**src/rtl/ifft_seq.sv**
```systemverilog
// Sequential 16-point radix-2 DIF inverse FFT: bit-reversed spectrum in, natural-order time samples out.
// Optional build macro IFFT_SCALE_EN: halve every stage so the result carries the 1/16 factor.
module ifft_seq #(
    parameter int POINT_FFT_POW2 = 4,
    parameter int FRAC_BITS      = 15,
    localparam int POINT_FFT     = 1 << POINT_FFT_POW2
) (
    input  logic                           clk_i,
    input  logic                           rst_i,
    input  logic                           in_valid_i,
    output logic                           in_ready_o,
    input  logic signed [1:0][FRAC_BITS:0] in_data_i,
    output logic                           out_valid_o,
    input  logic                           out_ready_i,
    output logic signed [1:0][FRAC_BITS:0] out_data_o,
    output logic                           out_last_o,
    output logic                           busy_o
);
    localparam int DW = FRAC_BITS + 1;
    localparam int TW = FRAC_BITS + 2;
    localparam int PW = 2 * DW + 2;
    localparam logic signed [PW-1:0] RND = {{(PW-1){1'b0}}, 1'b1} << (FRAC_BITS - 1);

    typedef enum logic [1:0] {
        ST_LOAD    = 2'd0,
        ST_COMPUTE = 2'd1,
        ST_UNLOAD  = 2'd2
    } state_t;

    function automatic logic [3:0] bitrev4(input logic [3:0] v);
        return {v[0], v[1], v[2], v[3]};
    endfunction

    function automatic logic signed [TW-1:0] tw_re(input logic [2:0] t);
        case (t)
            3'd0:    tw_re =  17'sd32768;
            3'd1:    tw_re =  17'sd30274;
            3'd2:    tw_re =  17'sd23170;
            3'd3:    tw_re =  17'sd12540;
            3'd4:    tw_re =  17'sd0;
            3'd5:    tw_re = -17'sd12540;
            3'd6:    tw_re = -17'sd23170;
            3'd7:    tw_re = -17'sd30274;
            default: tw_re =  17'sd0;
        endcase
    endfunction

    function automatic logic signed [TW-1:0] tw_im(input logic [2:0] t);
        case (t)
            3'd0:    tw_im =  17'sd0;
            3'd1:    tw_im = -17'sd12540;
            3'd2:    tw_im = -17'sd23170;
            3'd3:    tw_im = -17'sd30274;
            3'd4:    tw_im = -17'sd32768;
            3'd5:    tw_im = -17'sd30274;
            3'd6:    tw_im = -17'sd23170;
            3'd7:    tw_im = -17'sd12540;
            default: tw_im =  17'sd0;
        endcase
    endfunction

    state_t          r_state, w_state_nx;
    logic [3:0]      r_cnt, w_cnt_nx;
    logic [1:0]      r_stg, w_stg_nx;
    logic            r_in_ready, w_in_ready_nx;
    logic            r_out_valid, w_out_valid_nx;
    logic            r_out_last, w_out_last_nx;
    logic            r_busy, w_busy_nx;
    logic signed [DW-1:0] r_mem_re [POINT_FFT];
    logic signed [DW-1:0] r_mem_im [POINT_FFT];

    logic            w_in_hs, w_out_hs;
    logic [2:0]      w_bf;
    logic [3:0]      w_addr_a, w_addr_b, w_rd_addr;
    logic [2:0]      w_tw_idx;
    logic signed [DW-1:0] w_ar, w_ai, w_br, w_bi;
    logic signed [DW-1:0] w_sum_re, w_sum_im, w_dif_re, w_dif_im;
    logic signed [DW-1:0] w_bo_re, w_bo_im;
    logic signed [PW-1:0] w_dr_x, w_di_x, w_cr_x, w_ci_x, w_p_re, w_p_im;

    assign w_in_hs   = in_valid_i & r_in_ready;
    assign w_out_hs  = r_out_valid & out_ready_i;
    assign w_bf      = r_cnt[2:0];
    assign w_rd_addr = bitrev4(r_cnt);

    // Butterfly pair addresses and twiddle index for the current stage/butterfly
    always_comb begin
        w_addr_a = 4'd0;
        w_addr_b = 4'd0;
        w_tw_idx = 3'd0;
        case (r_stg)
            2'd0: begin
                w_addr_a = {1'b0, w_bf};
                w_addr_b = {1'b1, w_bf};
                w_tw_idx = w_bf;
            end
            2'd1: begin
                w_addr_a = {w_bf[2], 1'b0, w_bf[1:0]};
                w_addr_b = {w_bf[2], 1'b1, w_bf[1:0]};
                w_tw_idx = {w_bf[1:0], 1'b0};
            end
            2'd2: begin
                w_addr_a = {w_bf[2:1], 1'b0, w_bf[0]};
                w_addr_b = {w_bf[2:1], 1'b1, w_bf[0]};
                w_tw_idx = {w_bf[0], 2'b00};
            end
            2'd3: begin
                w_addr_a = {w_bf, 1'b0};
                w_addr_b = {w_bf, 1'b1};
                w_tw_idx = 3'd0;
            end
            default: begin
                w_addr_a = 4'd0;
                w_addr_b = 4'd0;
                w_tw_idx = 3'd0;
            end
        endcase
    end

    assign w_ar = r_mem_re[w_addr_a];
    assign w_ai = r_mem_im[w_addr_a];
    assign w_br = r_mem_re[w_addr_b];
    assign w_bi = r_mem_im[w_addr_b];

`ifdef IFFT_SCALE_EN
    // One guard bit then drop the LSB: arithmetic halving that floors
    assign w_sum_re = DW'(({w_ar[DW-1], w_ar} + {w_br[DW-1], w_br}) >> 1);
    assign w_sum_im = DW'(({w_ai[DW-1], w_ai} + {w_bi[DW-1], w_bi}) >> 1);
    assign w_dif_re = DW'(({w_ar[DW-1], w_ar} - {w_br[DW-1], w_br}) >> 1);
    assign w_dif_im = DW'(({w_ai[DW-1], w_ai} - {w_bi[DW-1], w_bi}) >> 1);
`else
    assign w_sum_re = w_ar + w_br;
    assign w_sum_im = w_ai + w_bi;
    assign w_dif_re = w_ar - w_br;
    assign w_dif_im = w_ai - w_bi;
`endif

    // Multiply the difference by conj(W): negate the stored imaginary twiddle
    assign w_dr_x = PW'(w_dif_re);
    assign w_di_x = PW'(w_dif_im);
    assign w_cr_x = PW'(tw_re(w_tw_idx));
    assign w_ci_x = -PW'(tw_im(w_tw_idx));
    assign w_p_re = (w_dr_x * w_cr_x) - (w_di_x * w_ci_x);
    assign w_p_im = (w_dr_x * w_ci_x) + (w_di_x * w_cr_x);
    assign w_bo_re = DW'((w_p_re + RND) >>> FRAC_BITS);
    assign w_bo_im = DW'((w_p_im + RND) >>> FRAC_BITS);

    // Next-state, counters and next values of the registered status outputs
    always_comb begin
        w_state_nx = r_state;
        w_cnt_nx   = r_cnt;
        w_stg_nx   = r_stg;
        case (r_state)
            ST_LOAD: begin
                if (w_in_hs) begin
                    if (r_cnt == 4'd15) begin
                        w_state_nx = ST_COMPUTE;
                        w_cnt_nx   = 4'd0;
                        w_stg_nx   = 2'd0;
                    end else begin
                        w_cnt_nx = r_cnt + 4'd1;
                    end
                end else begin
                    w_cnt_nx = r_cnt;
                end
            end
            ST_COMPUTE: begin
                if (w_bf == 3'd7) begin
                    w_cnt_nx = 4'd0;
                    if (r_stg == 2'd3) begin
                        w_state_nx = ST_UNLOAD;
                        w_stg_nx   = 2'd0;
                    end else begin
                        w_stg_nx = r_stg + 2'd1;
                    end
                end else begin
                    w_cnt_nx = r_cnt + 4'd1;
                end
            end
            ST_UNLOAD: begin
                if (w_out_hs) begin
                    if (r_cnt == 4'd15) begin
                        w_state_nx = ST_LOAD;
                        w_cnt_nx   = 4'd0;
                    end else begin
                        w_cnt_nx = r_cnt + 4'd1;
                    end
                end else begin
                    w_cnt_nx = r_cnt;
                end
            end
            default: begin
                w_state_nx = ST_LOAD;
                w_cnt_nx   = 4'd0;
                w_stg_nx   = 2'd0;
            end
        endcase
        w_in_ready_nx  = (w_state_nx == ST_LOAD);
        w_out_valid_nx = (w_state_nx == ST_UNLOAD);
        w_busy_nx      = (w_state_nx != ST_LOAD);
        w_out_last_nx  = (w_state_nx == ST_UNLOAD) && (w_cnt_nx == 4'd15);
    end

    // Control state and status output registers
    always_ff @(posedge clk_i or posedge rst_i) begin
        if (rst_i) begin
            r_state     <= ST_LOAD;
            r_cnt       <= 4'd0;
            r_stg       <= 2'd0;
            r_in_ready  <= 1'b1;
            r_out_valid <= 1'b0;
            r_out_last  <= 1'b0;
            r_busy      <= 1'b0;
        end else begin
            r_state     <= w_state_nx;
            r_cnt       <= w_cnt_nx;
            r_stg       <= w_stg_nx;
            r_in_ready  <= w_in_ready_nx;
            r_out_valid <= w_out_valid_nx;
            r_out_last  <= w_out_last_nx;
            r_busy      <= w_busy_nx;
        end
    end

    // Sample store: bit-reversed load, in-place butterfly write-back; never reset
    always_ff @(posedge clk_i) begin
        if ((r_state == ST_LOAD) && w_in_hs) begin
            r_mem_re[w_rd_addr] <= in_data_i[0];
            r_mem_im[w_rd_addr] <= in_data_i[1];
        end else if (r_state == ST_COMPUTE) begin
            r_mem_re[w_addr_a] <= w_sum_re;
            r_mem_im[w_addr_a] <= w_sum_im;
            r_mem_re[w_addr_b] <= w_bo_re;
            r_mem_im[w_addr_b] <= w_bo_im;
        end
    end

    assign in_ready_o  = r_in_ready;
    assign out_valid_o = r_out_valid;
    assign out_last_o  = r_out_last;
    assign busy_o      = r_busy;
    assign out_data_o  = {r_mem_im[w_rd_addr], r_mem_re[w_rd_addr]};

endmodule
```
**config.mk**
```make
export PLATFORM = asap7
export DESIGN_NAME = ifft_seq
export DESIGN_NICKNAME = d
export VERILOG_FILES = /design/src/rtl/ifft_seq.sv
export SDC_FILE = /design/constraint.sdc
export NUM_CORES = 2
export LEC_CHECK = 0
export BUFFER_PORTS_ARGS = -buffer_cell BUFx2_ASAP7_75t_R
export CAP_MARGIN = 20
export CORE_ASPECT_RATIO = 1.5
export CORE_MARGIN = 1.2
export CORE_UTILIZATION = 53
export CORNER = TC
export DETAILED_ROUTE_END_ITERATION = 7
export HOLD_SLACK_MARGIN = 12.0
export PLACE_DENSITY = 0.69
export REMOVE_ABC_BUFFERS = 1
export SYNTH_ARGS = -nofsm -noshare
export SYNTH_HDL_FRONTEND = slang
export SYNTH_SLANG_ARGS = --single-unit
```
**constraint.sdc**
```tcl
# times in ps, capacitances in fF
create_clock -name clk_i -period 3360 [get_ports clk_i]
set_input_delay 1008 -clock clk_i [delete_from_list [all_inputs] [get_ports clk_i]]
set_output_delay 1008 -clock clk_i [all_outputs]
set_load 2 [all_outputs]
```
==> impl_metrics.env <==
export IMPL_clk_pin_slew_ps=20
export IMPL_die_w_um=38.72
export IMPL_boundaryPins=72
export IMPL_tightest_slew_ps=312.2
export IMPL_io_buffers=71
export IMPL_synth_seq_cells=523
export IMPL_detailed_place_hpwl_mm=26.43
export IMPL_crit_fanout=76
export IMPL_slew_headroom_pct=2.448
export IMPL_fmax_mhz=481.2
export IMPL_cts_tree="built"
export IMPL_route_detailed_drc=0
export IMPL_hold_buffers=0
export IMPL_min_period_ps=2078
export IMPL_postCtsSetupBuffers=0
export IMPL_grtUsagem3_pct=43.48
export IMPL_post_route_period_util_pct=61.85
export IMPL_nets=9216
export IMPL_dp_cells=9044
export IMPL_dieArea_mm2=0.002203
export IMPL_fp_dieH_um=56.88
export IMPL_overflow=0
export IMPL_grt_pass1_vias=78780
export IMPL_whs_ps=67.13
export IMPL_syn_cell_area_mm2=0.001049
export IMPL_root_buffer="BUFx16f"
export IMPL_vias=90440
export IMPL_netlist_instances=9139
export IMPL_worstSetupPathType="flip-flop to flip-flop"
export IMPL_htreeDepth=1
export IMPL_ys_flop_type="DFFHQNx1"
export IMPL_antenna_left=0
export IMPL_critPathArrivalTime_ps=2154
export IMPL_synth_area_leaders="DFFHQNx1, FAx1, AO221x1"
export IMPL_synthArstFlopShare_pct=2.103
export IMPL_top_usage_layer="M3"
export IMPL_startpoint_type="flip-flop"
export IMPL_grt_setup_unrepaired="false"
export IMPL_drv_slew=0
export IMPL_drtIter0Drc=3112
export IMPL_crit_top_cell="FAx1"
export IMPL_hold_violations=0
export IMPL_n_antenna_cell=0
export IMPL_use_m2_pct=36.26
export IMPL_endpoint_kind="flip-flop"
export IMPL_synth_distinct_cells=56
export IMPL_yosysTopAreaCellShare_pct=14.23
export IMPL_ys_warn_count=1
export IMPL_totalWireLength_mm=39.53
export IMPL_wl_per_cell_um=4.348
export IMPL_fp_coreArea_mm2=0.001966
export IMPL_area_growth_pct=-1.224
export IMPL_hold_class="flip-flop to flip-flop"
export IMPL_grt_first_pass_wirelength_mm=53.40
export IMPL_dr_pass1_iters=5
export IMPL_cts_max_path_buffers=3
export IMPL_cts_buffers=25
export IMPL_cap_violations=0
export IMPL_gp_congestion=0.6942
export IMPL_cts_sinks=523
export IMPL_setup_viol=0
export IMPL_syn_avg_cell_area_um2=0.1148
export IMPL_grtUsagem4_pct=7.472
export IMPL_finClkSkew_ps=17.16
export IMPL_required_ps=3436
export IMPL_slowest_delay_ps=118
export IMPL_status="complete, no violations"
export IMPL_start_util_pct=53.34
export IMPL_avgViaCountPerCell=9.949
export IMPL_insertion_delay_ps=96
export IMPL_ys_seq_area_share_pct=14.63
export IMPL_drive_gt1_share_pct=32.96
export IMPL_cts_resized=0
export IMPL_worstRegToRegCells=41
export IMPL_hold_path_cell_count=1
export IMPL_yosysTopAreaCell="DFFHQNx1"
export IMPL_grt_usage_pct=20.62
export IMPL_final_cells=9090
export IMPL_row_count=201
export IMPL_grt_max_degree=151
export IMPL_critPathSlowestCell="NAND2x1"
final cells by class:
type | count | area, um^2
Clock buffer | 36 | 13.14
Fill cell | 10430 | 930.4
Inverter | 1237 | 54.41
Timing Repair Buffer | 186 | 17.34
Clock inverter | 7 | 0.6415
Tap cell | 503 | 14.67
Tie cell | 11 | 0.4811
Multi-Input combinational cell | 6587 | 781.9
Sequential cell | 523 | 153.5
cell usage in the layout (no fill, tap or decap), types with 56 or more instances in the layout:
cell type and instances:
AO221x1 604, XNOR2x2 481, OA22x2 56, BUFx3 97
AND2x2 701, XOR2x2 178, DFFHQNx1 512, AO21x1 676
FAx1 609, NAND2x1 595, OAI21x1 71, MAJx2 160
OA21x2 283, BUFx2 72, OR3x1 180, AND3x1 326
NOR2x1 654, OA211x2 496, AO32x1 61, INVx1 1225
OR2x2 134
worst max-delay path, delay by kind of cell, from the launching register on:
family | cells | cell delay [ps]
DFF | 1 | 116
adders and majority gates | 7 | 401
buffers and inverters | 8 | 332
and+or+nand+nor | 5 | 285
xor gates and xnor gates | 5 | 246
AOI/OAI and AO/OA | 16 | 561
final timing paths:
kind                                          start                    endpoint  slack [ps]
hold / removal             r_mem_im[0][1]$_DFFE_PP_    r_mem_im[0][1]$_DFFE_PP_          67
setup reg to reg               r_stg[1]$_DFFE_PP0P_  r_mem_im[15][14]$_DFFE_PP_        1282
max in group asynchronous                     rst_i        in_ready_o$_DFF_PP1_        2358
min in group asynchronous                     rst_i          r_cnt[2]$_DFF_PP0_         946
setup / recovery               r_stg[1]$_DFFE_PP0P_  r_mem_im[15][14]$_DFFE_PP_        1282
hold reg to reg            r_mem_im[0][1]$_DFFE_PP_    r_mem_im[0][1]$_DFFE_PP_          67
Yosys cell counts, types with 11 or more instances:
master	number
AND2x2	701
AND3x1	326
AND4x1	19
AO21x1	689
AO221x1	604
AO22x1	26
AO31x2	12
AO32x1	61
AO33x2	12
AOI211x1	13
AOI21x1	44
AOI22x1	16
BUFx2	731
BUFx3	45
DFFASRHQNx1	11
DFFHQNx1	512
FAx1	609
INVx1	1228
MAJx2	160
NAND2x1	595
NOR2x1	654
OA211x2	496
OA21x2	283
OA222x2	15
OA22x2	56
OA31x2	11
OAI21x1	71
OAI22x1	44
OR2x2	134
OR3x1	180
OR4x1	24
XNOR2x1	15
XNOR2x2	481
XOR2x2	178
cell families (layout without fill, tap and decap cells):
family                   Yosys count  in the layout  share of synthesized area [%]
AO/OA/AOI/OAI                   2481           2481                          27.93
adder cells (fa/ha/maj)          769            769                          13.85
AND/OR/NAND/NOR                 2663           2663                          22.41
buffers and inverters           2028           1466                          10.84
flip-flops                       523            523                          14.63
other                              1             11                       0.004170
XOR/XNOR                         674            674                          10.33
routing by layer:
metal / routed length (um) / vias to the layer above
M2: 9115 / 49560
M6: 101 / 70
M7: 338 / -
M1: - / 28440
M4: 6457 / 2182
M5: 4116 / 142
M3: 19400 / 10040
through the flow:
| stage | instance area [um^2] | setup TNS [ps] | util [%] | setup WS (ps) |
|---|---|---|---|---|
| 2_1_floorplan | 989.9 | -472.5 | - | -21.71 |
| 3_3_place_gp | 1021 | 0 | 51.92 | 1390 |
| 3_5_place_dp | 1021 | 0 | 51.92 | 1365 |
| 4_1_cts | 1035 | 0 | 52.62 | 1357 |
| 5_1_grt | 1036 | 0 | 52.69 | 1257 |
| 6_report | 1036 | 0 | 52.69 | 1282 |
registers in the layout (all words and copies together), names as in the netlist:
register,count
out_last_o,1
in_ready_o,1
busy_o,1
r_mem_im,256
r_stg,2
r_mem_re,256
out_valid_o,1
r_state,1
r_cnt,4
Power is not shown: default switching activity piles up to over one toggle a cycle in this logic, so the estimate is an artifact.
